==> src/rtl/seg_scan_if.sv <==
// seg_scan_if
//   Bundles the value/refresh request into the scan controller and the
//   multiplexed 7-segment outputs coming back from it.
//   master : drives i_count/i_update, observes the display outputs
//   slave  : the controller side
//   Signals:
//     i_count     [13:0] binary value to display
//     i_update           one-cycle capture/refresh request
//     o_digit_sel [3:0]  one-hot digit enable (bit 0 = ones)
//     o_seg       [6:0]  segments {g,f,e,d,c,b,a}, active high
//     o_busy             conversion in progress
//     o_ovf              displayed value was clamped to 9999
interface seg_scan_if;
   logic [13:0] i_count;
   logic        i_update;
   logic [3:0]  o_digit_sel;
   logic [6:0]  o_seg;
   logic        o_busy;
   logic        o_ovf;

   modport master (output i_count, i_update,
                   input  o_digit_sel, o_seg, o_busy, o_ovf);
   modport slave  (input  i_count, i_update,
                   output o_digit_sel, o_seg, o_busy, o_ovf);
endinterface

==> src/rtl/seg_scan_controller.sv <==
// seg_scan_controller
//   Captures a 14-bit count on request, clamps it to 9999, converts it to
//   four BCD digits with a 14-cycle shift-and-add-3 engine, then commits
//   the digits atomically to the display registers. A free-running scan
//   counter multiplexes the digits onto one 7-segment output.
//   Ports:
//     i_clk    clock, rising edge
//     i_rst_n  asynchronous active-low reset
//     bus      seg_scan_if.slave (i_count, i_update, o_digit_sel, o_seg,
//              o_busy, o_ovf)
//   Parameter:
//     SCAN_DIV clock cycles per digit (2..65535)
//   Build option:
//     SEG_SCAN_LEADING_ZERO_BLANK_EN  blank leading zeros in the upper
//     three digits (ones digit is always shown)
//
//   state  | meaning
//   IDLE   | waiting for i_update
//   CONV   | 14 shift-and-add-3 iterations, one input bit per cycle
//   COMMIT | load BCD result + overflow into display; restart if pending
module seg_scan_controller #(
   parameter int unsigned SCAN_DIV = 1000
) (
   input logic       i_clk,
   input logic       i_rst_n,
   seg_scan_if.slave bus
);
   typedef enum logic [1:0] {IDLE, CONV, COMMIT} state_t;

   state_t      r_state, w_state_nxt;
   logic [13:0] r_bin;
   logic [15:0] r_bcd;
   logic [3:0]  r_bit_cnt;
   logic        r_ovf_cap;
   logic        r_pend;
   logic [15:0] r_disp;
   logic        r_disp_ovf;
   logic [15:0] r_scan_cnt;
   logic [1:0]  r_dig_idx;
   logic [3:0]  r_digit_sel;
   logic [6:0]  r_seg;

   logic        w_capture, w_shift, w_commit;
   logic        w_over;
   logic [13:0] w_clamped;
   logic [15:0] w_bcd_adj;
   logic [15:0] w_disp_nxt;
   logic        w_disp_ovf_nxt;
   logic        w_scan_wrap;
   logic [1:0]  w_idx_nxt;
   logic [3:0]  w_dig_nxt;
   logic        w_blank;

   function automatic logic [3:0] add3(input logic [3:0] n);
      return (n >= 4'd5) ? n + 4'd3 : n;
   endfunction

   function automatic logic [6:0] seg_decode(input logic [3:0] d);
      case (d)
         4'd0:    return 7'b0111111;
         4'd1:    return 7'b0000110;
         4'd2:    return 7'b1011011;
         4'd3:    return 7'b1001111;
         4'd4:    return 7'b1100110;
         4'd5:    return 7'b1101101;
         4'd6:    return 7'b1111101;
         4'd7:    return 7'b0000111;
         4'd8:    return 7'b1111111;
         4'd9:    return 7'b1101111;
         default: return 7'b0000000;
      endcase
   endfunction

   always_ff @(posedge i_clk or negedge i_rst_n) begin
      if (!i_rst_n) r_state <= IDLE;
      else          r_state <= w_state_nxt;
   end

   always_comb begin
      w_state_nxt = r_state;
      w_capture   = 1'b0;
      w_shift     = 1'b0;
      w_commit    = 1'b0;
      case (r_state)
         IDLE: begin
            if (bus.i_update) begin
               w_capture   = 1'b1;
               w_state_nxt = CONV;
            end
         end
         CONV: begin
            w_shift = 1'b1;
            if (r_bit_cnt == 4'd0) w_state_nxt = COMMIT;
         end
         COMMIT: begin
            w_commit = 1'b1;
            // A request landing in the commit cycle itself is merged into
            // the back-to-back restart rather than costing an IDLE cycle.
            if (r_pend || bus.i_update) begin
               w_capture   = 1'b1;
               w_state_nxt = CONV;
            end else begin
               w_state_nxt = IDLE;
            end
         end
         default: w_state_nxt = IDLE;
      endcase
   end

   assign w_over    = bus.i_count > 14'd9999;
   assign w_clamped = w_over ? 14'd9999 : bus.i_count;
   assign w_bcd_adj = {add3(r_bcd[15:12]), add3(r_bcd[11:8]),
                       add3(r_bcd[7:4]),   add3(r_bcd[3:0])};

   always_ff @(posedge i_clk or negedge i_rst_n) begin
      if (!i_rst_n) begin
         r_bin     <= '0;
         r_bcd     <= '0;
         r_bit_cnt <= '0;
         r_ovf_cap <= 1'b0;
         r_pend    <= 1'b0;
      end else begin
         if (w_capture) begin
            r_bin     <= w_clamped;
            r_bcd     <= '0;
            r_bit_cnt <= 4'd13;
            r_ovf_cap <= w_over;
         end else if (w_shift) begin
            r_bcd     <= {w_bcd_adj[14:0], r_bin[13]};
            r_bin     <= {r_bin[12:0], 1'b0};
            r_bit_cnt <= r_bit_cnt - 4'd1;
         end
         if (w_capture)                              r_pend <= 1'b0;
         else if (bus.i_update && r_state != IDLE)   r_pend <= 1'b1;
      end
   end

   // Segment output is computed from next-cycle display/index so that
   // o_seg and o_digit_sel always change on the same edge.
   assign w_disp_nxt     = w_commit ? r_bcd : r_disp;
   assign w_disp_ovf_nxt = w_commit ? r_ovf_cap : r_disp_ovf;
   assign w_scan_wrap    = (r_scan_cnt == 16'(SCAN_DIV - 1));
   assign w_idx_nxt      = w_scan_wrap ? r_dig_idx + 2'd1 : r_dig_idx;
   assign w_dig_nxt      = w_disp_nxt[{w_idx_nxt, 2'b00} +: 4];

`ifdef SEG_SCAN_LEADING_ZERO_BLANK_EN
   always_comb begin
      w_blank = 1'b0;
      case (w_idx_nxt)
         2'd3:    w_blank = (w_disp_nxt[15:12] == 4'd0);
         2'd2:    w_blank = (w_disp_nxt[15:8]  == 8'd0);
         2'd1:    w_blank = (w_disp_nxt[15:4]  == 12'd0);
         default: w_blank = 1'b0;
      endcase
   end
`else
   assign w_blank = 1'b0;
`endif

   always_ff @(posedge i_clk or negedge i_rst_n) begin
      if (!i_rst_n) begin
         r_disp      <= '0;
         r_disp_ovf  <= 1'b0;
         r_scan_cnt  <= '0;
         r_dig_idx   <= '0;
         r_digit_sel <= 4'b0001;
         r_seg       <= 7'b0111111;
      end else begin
         r_disp      <= w_disp_nxt;
         r_disp_ovf  <= w_disp_ovf_nxt;
         r_scan_cnt  <= w_scan_wrap ? 16'd0 : r_scan_cnt + 16'd1;
         r_dig_idx   <= w_idx_nxt;
         r_digit_sel <= 4'b0001 << w_idx_nxt;
         r_seg       <= w_blank ? 7'b0000000 : seg_decode(w_dig_nxt);
      end
   end

   assign bus.o_digit_sel = r_digit_sel;
   assign bus.o_seg       = r_seg;
   assign bus.o_busy      = (r_state != IDLE);
   assign bus.o_ovf       = r_disp_ovf;
endmodule

==> src/flat_wrapper.sv <==
// flat-port wrapper written by rule: the top's interface ports become plain ports
module seg_scan_controller_flat 
#(
   parameter int unsigned SCAN_DIV = 1000
)
  (i_clk, i_rst_n, bus_i_count, bus_i_update, bus_o_digit_sel, bus_o_seg, bus_o_busy, bus_o_ovf);
  seg_scan_if bus_i ();
  input logic i_clk;
  input logic i_rst_n;
  input wire logic [$bits(bus_i.i_count)-1:0] bus_i_count;
  input wire logic [$bits(bus_i.i_update)-1:0] bus_i_update;
  output wire logic [$bits(bus_i.o_digit_sel)-1:0] bus_o_digit_sel;
  output wire logic [$bits(bus_i.o_seg)-1:0] bus_o_seg;
  output wire logic [$bits(bus_i.o_busy)-1:0] bus_o_busy;
  output wire logic [$bits(bus_i.o_ovf)-1:0] bus_o_ovf;
  assign bus_i.i_count = bus_i_count;
  assign bus_i.i_update = bus_i_update;
  assign bus_o_digit_sel = bus_i.o_digit_sel;
  assign bus_o_seg = bus_i.o_seg;
  assign bus_o_busy = bus_i.o_busy;
  assign bus_o_ovf = bus_i.o_ovf;
  seg_scan_controller #(.SCAN_DIV(SCAN_DIV)) u_core (.i_clk(i_clk), .i_rst_n(i_rst_n), .bus(bus_i));
endmodule
==> config.mk <==
export PLATFORM = ihp-sg13g2
export DESIGN_NAME = seg_scan_controller_flat
export DESIGN_NICKNAME = d
export VERILOG_FILES = /design/src/rtl/seg_scan_if.sv /design/src/rtl/seg_scan_controller.sv /design/src/flat_wrapper.sv
export SDC_FILE = /design/constraint.sdc
export NUM_CORES = 1
export LEC_CHECK = 0
export ABC_AREA = 1
export BUFFER_PORTS_ARGS = -buffer_cell sg13g2_buf_2
export CORE_MARGIN = 20
export CORE_UTILIZATION = 40
export DETAILED_ROUTE_END_ITERATION = 8
export MAX_ROUTING_LAYER = Metal4
export PLACE_DENSITY = 0.69
export SLEW_MARGIN = 20
export SYNTH_ARGS = -nofsm -noshare
export SYNTH_HDL_FRONTEND = slang
export SYNTH_SLANG_ARGS = --single-unit
==> constraint.sdc <==
create_clock -name i_clk -period 1.8 [get_ports i_clk]
set_clock_uncertainty 0.15 [all_clocks]
set_input_delay 0.36 -clock i_clk [delete_from_list [all_inputs] [get_ports i_clk]]
set_output_delay 0.36 -clock i_clk [all_outputs]
set_load 0.1 [all_outputs]
Word level (Yosys, flattened, before mapping)
Memories as Yosys holds them, arrays and structs flattened. A register that Yosys moved wholly into a read port is not among the register bits.
Index checks and enable logic that the tools add are counted.
W data, S select, Z words.
{"block": "classes", "addsub": 7, "multipliers": 0, "div_mod_pow": 0, "order_cmp": 5, "n_eq_ne": 5, "shifts": 2, "muxes": 25, "bitwise": 0, "reduce_logical": 9}
{"cell": "$mux W16", "count": 4}
{"cell": "$mux W14", "count": 3}
{"cell": "$mux W4", "count": 5}
{"cell": "$add A16 B1 Y16 const B", "count": 1}
{"cell": "$eq A16 B10 Y1 const B", "count": 1}
{"cell": "$ge A4 B3 Y1 const B", "count": 4}
{"cell": "$shiftx A16 B5 Y4", "count": 1}
{"cell": "$gt A14 B14 Y1 const B", "count": 1}
{"cell": "$add A4 B2 Y4 const B", "count": 3}
{"cell": "$mux W1", "count": 7}
{"cell": "$mux W2", "count": 3}
{"cell": "$pmux W2 S3", "count": 1}
{"cell": "$reduce_bool A2 Y1", "count": 3}
{"cell": "$logic_not A4 Y1", "count": 1}
{"cell": "$shl A1 B2 Y4 const A", "count": 1}
{"cell": "$sub A4 B1 Y4 const B", "count": 1}
{"cell": "$add A3 B2 Y3 const B", "count": 1}
{"cell": "$mux W3", "count": 1}
{"cell": "$add A2 B1 Y2 const B", "count": 1}
{"cell": "$eq A2 B1 Y1 const B", "count": 1}
{"cell": "$eq A2 B2 Y1 const B", "count": 1}
{"cell": "$logic_not A2 Y1", "count": 1}
{"cell": "$ne A2 B1 Y1 const B", "count": 1}
{"cell": "$ne A2 B2 Y1 const B", "count": 1}
{"cell": "other kinds (5)", "count": 5}
{"block": "word_totals", "register_bits": 77, "latch_bits": 0, "ramBits": 0, "mem_bits_ro": 112, "in_bits": 17, "out_inout_bits": 13, "elab_cells": 65, "mem_count": 1}
{"name": "(name not given)", "depth": 16, "width": 7, "rd": 1, "rd_ports_with_merged_regs": 1, "write_ports": 0, "line_no": "seg_scan_controller.sv:59", "rtl": "case (d)"}

Logic depth before layout (Yosys ltp)
Gate-level depths: netlist (run 1).
{"block": "logic_depth", "ltp_word": 4, "depth_mapped": 15, "depth_no_buf": 15}

Worst setup path after synthesis (run 1)
No wires, ideal clock.
{"block": "synth_path", "path_type": "reg-to-reg", "startpoint": "reg u_core.r_scan_cnt[0]", "endpoint": "reg u_core.r_scan_cnt[15]", "setup_ns": 0.122, "arrival_ns": 1.308, "t_required_ns": 1.528, "setup_slack_ns": 0.220, "path_stages_with_launch": 14, "n_path_buf": 0, "synth_period_minus_slack_ns": 1.580, "path_cell_list": "dfrbpq_1 nand3_1 nor2b_2 and3_1 nand2_1 nor2_2 nand2_2 nor2_2 nand2_1 nor2b_1 nand2_2 nor2b_2 nand2_1 xnor2_1"}
{"block": "synth_via", "elab_chain_len": 2, "elab_cells_between_ends": 3, "classes_between": "add/sub: 1; eq/ne: 1; mux: 1"}
{"element": "start, declared", "line_no": "seg_scan_controller.sv:38", "rtl": "logic [15:0] r_scan_cnt;"}
{"element": "start signal, assigned", "line_no": "seg_scan_controller.sv:171", "rtl": "r_scan_cnt <= w_scan_wrap ? 16'd0 : r_scan_cnt + 16'd1;"}
{"element": "$add A16 B1 Y16 / $eq A16 B10 Y1 (equally long branches)", "line_no": "seg_scan_controller.sv:171, seg_scan_controller.sv:142"}
{"element": "$mux W16 *", "line_no": "seg_scan_controller.sv:171"}
Every way passes the cells marked *; elsewhere a longest branch is shown, timed or not.
A chain may end at the register's enable or synchronous reset.

Worst setup path after layout (run 1)
{"block": "layout_path", "startpoint": "reg u_core.r_scan_cnt[13]", "endpoint": "reg u_core.r_seg[6], in the netlist u_core.bus.o_seg[6]"}
{"block": "layout_via", "elab_chain_len": 3}
{"element": "$eq A16 B10 Y1", "line_no": "seg_scan_controller.sv:142", "rtl": "assign w_scan_wrap = (r_scan_cnt == 16'(SCAN_DIV - 1));"}
{"element": "$mux W2", "line_no": "seg_scan_controller.sv:143", "rtl": "assign w_idx_nxt = w_scan_wrap ? r_dig_idx + 2'd1 : r_dig_idx;"}
{"element": "$shiftx A16 B5 Y4", "line_no": "seg_scan_controller.sv:144", "rtl": "assign w_dig_nxt = w_disp_nxt[{w_idx_nxt, 2'b00} +: 4];"}
{"element": "end, declared", "line_no": "seg_scan_controller.sv:41", "rtl": "logic [6:0] r_seg;"}
Every way passes these cells.

==> flow_summary.json, run 1 <==
{
  "crit_fanout": 5,
  "post-layout-total-power_uw": 6390,
  "synth_seq_cells": 84,
  "power-per-cell-area_nw_per_um2": 787,
  "mostFrequentLayoutCell": "sg13g2_dfrbpq_1",
  "reg2reg_to": "u_core.bus.o_seg[6]",
  "critical_path.reg2reg.startpoint": "u_core.r_scan_cnt[13]",
  "sequential_share_of_the_synthesized_area_pct": 57.8,
  "placement_rows": 34,
  "synth_nets": 463,
  "track_usage_pct": 7.32,
  "drc": 0,
  "placeableCoreArea_um2": 17100,
  "area_growth_pct": 13.9,
  "rel_slew_slack_pct": 91.0,
  "timing.final.crit_period_ns": 1.69,
  "max_fanout_violation_count": 1,
  "min-delay-path-class": "input pin to flip-flop",
  "timing.hold.worst.start": "bus_i_count[11]",
  "timing_max_transition_violations_final": 0,
  "globalRoutemetal2Util_pct": 12.4,
  "metal3_length_um": 5250,
  "clock_insertion_delay_at_the_later_pin_of_the_skew_report_ns": 0.34,
  "end_kind": "flip-flop",
  "detail_route.vias_per_cell": 5.82,
  "detailroute.wirelength.metal4_um": 427,
  "failed_checks": "fanout limit",
  "n_antenna_cell": 0,
  "synth_instances": 446,
  "totalWireLength_um": 11400,
  "dp.final_hpwl_um": 8700,
  "die_area_um2": 30100,
  "syn_area_per_cell_um2": 16.0,
  "cap_violations": 0,
  "cts_max_path_buffers": 2,
  "critical_path_class": "flip-flop to flip-flop",
  "maximum_number_of_pins_on_one_net_before_global_route_repair": 17,
  "finalWeightedCongestion": 0.632,
  "metal3_usage_pct": 8.85,
  "global_route_wire_length_before_repair_um": 18600,
  "static_leakage_uw": 0.596,
  "rr_worst_depth": 16,
  "setup.reg_to_reg.worst_slack_ns": 0.11,
  "floorplan.tapcells": 0,
  "antenna_found_initial": 0,
  "achievable-frequency_ghz": 0.593,
  "placement.cell_area_um2": 7580,
  "final_setup_violation_count": 0,
  "cts_tree": "built",
  "initial_core_util_pct": 41.7,
  "worst-slew-pin-transition_ns": 0.226,
  "post_synth_num_cell_types": 26,
  "placed_cells_incl_taps": 500,
  "timing.setup.tns_ns": 0,
  "clk_root_buffer_cell": "sg13g2_buf_4",
  "required_ns": 1.87,
  "worst_setup_path_start_kind": "flip-flop",
  "cts_htree_levels": 4,
  "ant_nets": 0,
  "ys.warnings.count": 1,
  "stdcell_count": 536,
  "post_route_cells_drive_above_1_share_pct": 16.8,
  "wire_per_inst_um": 21.2,
  "post-route-cell-area_um2": 8120,
  "clock_sink_count": 84,
  "nNetsFinal": 543,
  "global_route.overflow_total": 0,
  "worstHoldEndpoint": "u_core.r_bin[11]",
  "dieWidth_um": 173,
  "cts-hold-fix-buffers": 0,
  "number_of_instances_on_the_worst_hold_path": 3,
  "number_of_global_route_vias_before_repair": 3208,
  "ir_drop_mv": 10.0,
  "cts_inserted_buffers": 17,
  "worst_setup_hold_path_clk_slew_ns": 0.03,
  "syn-cell-area_um2": 7130,
  "critical_path_data_arrival_time_ns": 1.76,
  "grt.busiest_layer": "Metal2",
  "io_pins": 30,
  "status": "finished, violations left",
  "buffer_ports.inserted": 29,
  "mostFrequentLayoutCells": "81 x sg13g2_dfrbpq_1, 78 x sg13g2_inv_1, 64 x sg13g2_nand2_1, 46 x sg13g2_o21ai_1, 39 x sg13g2_nor2_1",
  "drtPass1Iterations": 4,
  "hold_viol": 0,
  "die_height_um": 173,
  "grtUsagemetal4_pct": 0.179,
  "vias": 3117,
  "post-route-period-util_pct": 93.8,
  "holdWs_ns": 0.0789,
  "detailedRoute.firstIterationViolations": 111,
  "metal2Wirelength_um": 5680
}
sequential cells by signal, summed over array words and instances, names as in the netlist:
register / cells
u_core.r_bcd: 16
u_core.r_disp: 16
u_core.r_scan_cnt: 16
u_core.r_bin: 14
u_core.bus.o_seg: 7
u_core.bus.o_digit_sel: 4
u_core.r_bit_cnt: 4
u_core.r_dig_idx: 2
u_core.r_state: 2
u_core.bus.o_ovf: 1
u_core.r_ovf_cap: 1
u_core.r_pend: 1
cell usage after synthesis:
cell type,number,share of area (%)
sg13g2_nand2_2,11,1.7
sg13g2_a21o_1,5,0.89
sg13g2_nor2_2,9,1.4
sg13g2_nand4_1,4,0.61
sg13g2_buf_1,9,0.92
sg13g2_xnor2_1,6,1.2
sg13g2_xor2_1,5,1.0
sg13g2_inv_1,67,5.1
sg13g2_nand2_1,66,6.7
sg13g2_nor2b_2,4,0.71
sg13g2_nor3_2,1,0.23
sg13g2_and3_1,1,0.18
sg13g2_inv_2,4,0.41
sg13g2_nand2b_2,1,0.20
sg13g2_buf_2,1,0.13
sg13g2_nor2b_1,4,0.51
sg13g2_a21oi_2,1,0.20
sg13g2_nor4_1,1,0.15
sg13g2_nor2_1,40,4.1
sg13g2_a22oi_1,14,2.1
sg13g2_nor3_1,12,1.5
sg13g2_nand3_1,28,3.6
sg13g2_a21oi_1,19,2.4
sg13g2_nand2b_1,3,0.38
sg13g2_o21ai_1,46,5.9
sg13g2_dfrbpq_1,84,58
area by class of cell:
class	instances	area, um^2
sequential	84	4120
timing repair buffer	71	588
fill	1032	8970
multi-input combinational	281	2560
clock inverter	12	65.3
inverter	71	396
clock buffer	17	392
worst max-delay path: stages, from the launching register on:
cell             delay (ns)
sg13g2_dfrbpq_1        0.20
sg13g2_nor2_2          0.08
sg13g2_inv_2           0.04
sg13g2_nor2_2          0.07
sg13g2_nand3_1         0.11
sg13g2_nor2_2          0.11
sg13g2_xnor2_1         0.11
sg13g2_buf_1           0.11
sg13g2_buf_1           0.08
sg13g2_nand3_1         0.04
sg13g2_nand2_1         0.06
sg13g2_nor2_2          0.12
sg13g2_inv_2           0.05
sg13g2_nor2_2          0.06
sg13g2_inv_2           0.04
sg13g2_nand2b_2        0.05
sg13g2_nor2b_1         0.09
metrics by stage:
step	setup slack, ns	util, %
6_report	0.112	47.5
5_1_grt	-0.0186	47.5
4_1_cts	0.0125	47.0
3_5_place_dp	0.0206	44.4
3_3_place_gp	0.0705	44.4
2_1_floorplan	0.220	-
cell families (layout without fill, tap and decap cells):
family          after synthesis  after routing  synth area share, %
xor+xnor                     11             11                 2.24
simple gates                185            185                 21.9
buf+inv                      81            171                 6.57
compound gates               85             85                 11.5
flops                        84             84                 57.8
metal layers:
| metal | share of wire [%] | vias up |
|---|---|---|
| Metal5 | 0 | - |
| Metal4 | 3.8 | 0 |
| Metal3 | 46 | 77 |
| Metal2 | 50 | 1362 |
| Metal1 | - | 1678 |
power by group:
group | switching, uW | internal (uW)
clock | 486 | 690
sequential | 166 | 3380
combinational | 1130 | 540
worst max path at each step:
stage / start / to / depth (start not counted)
floorplan: u_core.r_scan_cnt[0] / u_core.r_scan_cnt[15] / 13
global placement: u_core.r_scan_cnt[0] / u_core.r_scan_cnt[15] / 13
detailed placement: u_core.r_scan_cnt[0] / u_core.r_scan_cnt[15] / 13
CTS: u_core.r_scan_cnt[0] / u_core.r_scan_cnt[15] / 13
global route: u_core.r_scan_cnt[1] / u_core.r_scan_cnt[15] / 13
finish: u_core.r_scan_cnt[13] / u_core.bus.o_seg[6] / 16
what timing repair did:
item / CTS / global route
setup endpoints to repair: 0 / 8
setup buffers: 0 / 7
resized for setup: 0 / 8
No activity file was read; power rests on OpenSTA's default activity.
==> run 2, diff against run 1 <==
--- a/config.mk
+++ b/config.mk
@@ -9,6 +9,7 @@
 export BUFFER_PORTS_ARGS = -buffer_cell sg13g2_buf_2
 export CORE_MARGIN = 20
 export CORE_UTILIZATION = 40
+export CTS_BUF_LIST = sg13g2_buf_8
 export DETAILED_ROUTE_END_ITERATION = 8
 export MAX_ROUTING_LAYER = Metal4
 export PLACE_DENSITY = 0.69
==> run 2 against run 1 <==
The run still ends with fanout limit unresolved. Critical path type unchanged. Clock power barely moved. Maximum frequency barely moved. Register-to-register slack barely moved. Combinational power barely moved. Via count fell by 0.64%. Power rose by 0.43%. Largest power group unchanged.
==> flow_summary.json, run 2 (synthesis gave the netlist of run 1 again) <==
{
  "status": "finished, violations left",
  "failed_checks": "fanout limit",
  "critical_path_class": "flip-flop to flip-flop",
  "cap_violations": 0,
  "cts_htree_levels": 4,
  "worst_path_most_repeated_cell": "sg13g2_nor2_2",
  "post-route-period-util_pct": 93.8,
  "timing.hold.worst.start": "u_core.r_scan_cnt[0]",
  "final_setup_violation_count": 0,
  "ir_drop_mv": 10.0,
  "antenna_found_initial": 0,
  "regArea_um2": 4120,
  "placement_rows": 34,
  "vias": 3097,
  "dieWidth_um": 173,
  "clk_root_buffer_cell": "sg13g2_buf_8",
  "cts_tree": "built",
  "die_area_um2": 30100,
  "reg2reg_to": "u_core.bus.o_seg[6]",
  "floorplan.tapcells": 0,
  "holdWs_ns": 0.118,
  "global_route.overflow_total": 0,
  "buffer_ports.inserted": 29,
  "post_route_cells_drive_above_1_share_pct": 17.2,
  "totalWireLength_um": 11400,
  "num-fill-cells": 1031,
  "drc": 0,
  "worstPathCellList": "nor2_2, inv_2, nor2_2, nand3_1, nor2_2, xnor2_1, buf_1, buf_1, nand3_1, nand2_1, nor2_2, inv_2, nor2_2, inv_2, nand2b_2, nor2b_1",
  "placeableCoreArea_um2": 17100,
  "worst-slew-pin-transition_ns": 0.226,
  "rr_worst_depth": 16,
  "cpMaxStageDelayCell": "sg13g2_dfrbpq_1",
  "mostFrequentLayoutCells": "80 x sg13g2_dfrbpq_1, 77 x sg13g2_inv_1, 64 x sg13g2_nand2_1, 46 x sg13g2_o21ai_1, 39 x sg13g2_nor2_1",
  "end_kind": "flip-flop",
  "critPathCapture": "u_core.bus.o_seg[6]",
  "io_pins": 30,
  "max_fanout_violation_count": 1,
  "area_growth_pct": 14.1,
  "cts_max_path_buffers": 2,
  "required_ns": 1.76,
  "rel_slew_slack_pct": 91.0,
  "dp.final_hpwl_um": 8700,
  "ant_nets": 0,
  "largestRegisters": "u_core.r_bcd (16), u_core.r_disp (16), u_core.r_scan_cnt (16)",
  "placed_cells_incl_taps": 500,
  "initial_core_util_pct": 41.7,
  "post-layout-total-power_uw": 6420,
  "timing_max_transition_violations_final": 0,
  "achievable-frequency_ghz": 0.592,
  "cp.buffers_inverters": 5,
  "worst_setup_path_start_kind": "flip-flop",
  "power-per-cell-area_nw_per_um2": 790,
  "area_of_the_multi_input_gates_um2": 2560,
  "critical_path_data_arrival_time_ns": 1.65,
  "mostFrequentLayoutCell": "sg13g2_dfrbpq_1",
  "die_height_um": 173,
  "crit_fanout": 5,
  "critical-path-max-stage-delay_ns": 0.20,
  "detail_route.vias_per_cell": 5.78,
  "clock_sink_count": 84,
  "global_route_wire_length_before_repair_um": 18600,
  "stdcell_count": 536,
  "setup.reg_to_reg.worst_slack_ns": 0.11,
  "clock_insertion_delay_at_the_later_pin_of_the_skew_report_ns": 0.23,
  "n_antenna_cell": 0,
  "drtPass1Iterations": 4,
  "finalWeightedCongestion": 0.632,
  "path_depth": 16,
  "number_of_global_route_vias_before_repair": 3200,
  "detailedRoute.firstIterationViolations": 121,
  "wire_per_inst_um": 21.3,
  "min-delay-path-class": "flip-flop to flip-flop",
  "cts-hold-fix-buffers": 0,
  "worst_setup_hold_path_clk_slew_ns": 0.03,
  "critical_path.reg2reg.startpoint": "u_core.r_scan_cnt[13]",
  "maximum_number_of_pins_on_one_net_before_global_route_repair": 17,
  "timing.final.crit_period_ns": 1.69,
  "track_usage_pct": 7.36,
  "startpoint": "u_core.r_scan_cnt[13]",
  "fin_util_pct": 47.6,
  "cts_inserted_buffers": 17,
  "static_leakage_uw": 0.597,
  "nNetsFinal": 543,
  "worst_path_dominant_cell_family": "simple AND/OR/NAND/NOR gates",
  "hold_viol": 0
}
-- run 2: repair_timing --
| action | 4_1_cts | 5_1_grt |
|---|---|---|
| endpoints found under the setup margin | 0 | 8 |
| resized for setup | 0 | 10 |
| setup buffers | 0 | 7 |
-- run 2: power breakdown --
part           internal, uW  switching [uW]
combinational           540            1130
sequential             3390             166
clock                   707             491
total                  4630            1790
-- run 2: metal layers --
metal   global-route usage, %  share of wire, %  wire length, um  vias to the layer above
Metal5                      -                 0                0                        -
Metal4                 0.0746               1.9              218                        0
Metal3                   8.75                46             5270                       49
Metal2                   12.8                52             5930                     1370
Metal1                      -                 -                -                     1678
-- run 2: worst min-delay path by stage --
stage                                 endpoint  cells after the start
after global placement       u_core.r_state[1]                      1
after CTS                      u_core.r_bin[4]                      2
final                     u_core.r_scan_cnt[0]                      1
after detailed placement       u_core.r_bin[4]                      2
after global routing      u_core.r_scan_cnt[0]                      1
after floorplan              u_core.r_state[1]                      1
-- run 2: area by class of cell --
cell class                 count  share of cell area, %
sequential                    84                   50.7
multi-input combinational    281                   31.4
timing repair buffer          71                   7.23
clock buffer                  17                   4.93
inverter                      71                   4.89
clock inverter                12                  0.803
-- run 2: worst register-to-register path, delay by kind of cell (launching register included) --
| family | cells | stage delay, ns |
|---|---|---|
| xor+xnor | 1 | 0.11 |
| buf+inv | 5 | 0.33 |
| flops | 1 | 0.20 |
| simple gates | 10 | 0.80 |
-- run 2: stage by stage --
stage	cell area [um^2]	setup WS, ns	setup TNS [ns]
2_1_floorplan	7130	0.220	0
3_3_place_gp	7580	0.0705	0
3_5_place_dp	7580	0.0206	0
4_1_cts	8050	0.0119	0
5_1_grt	8130	-0.0174	-0.0209
6_report	8130	0.112	0
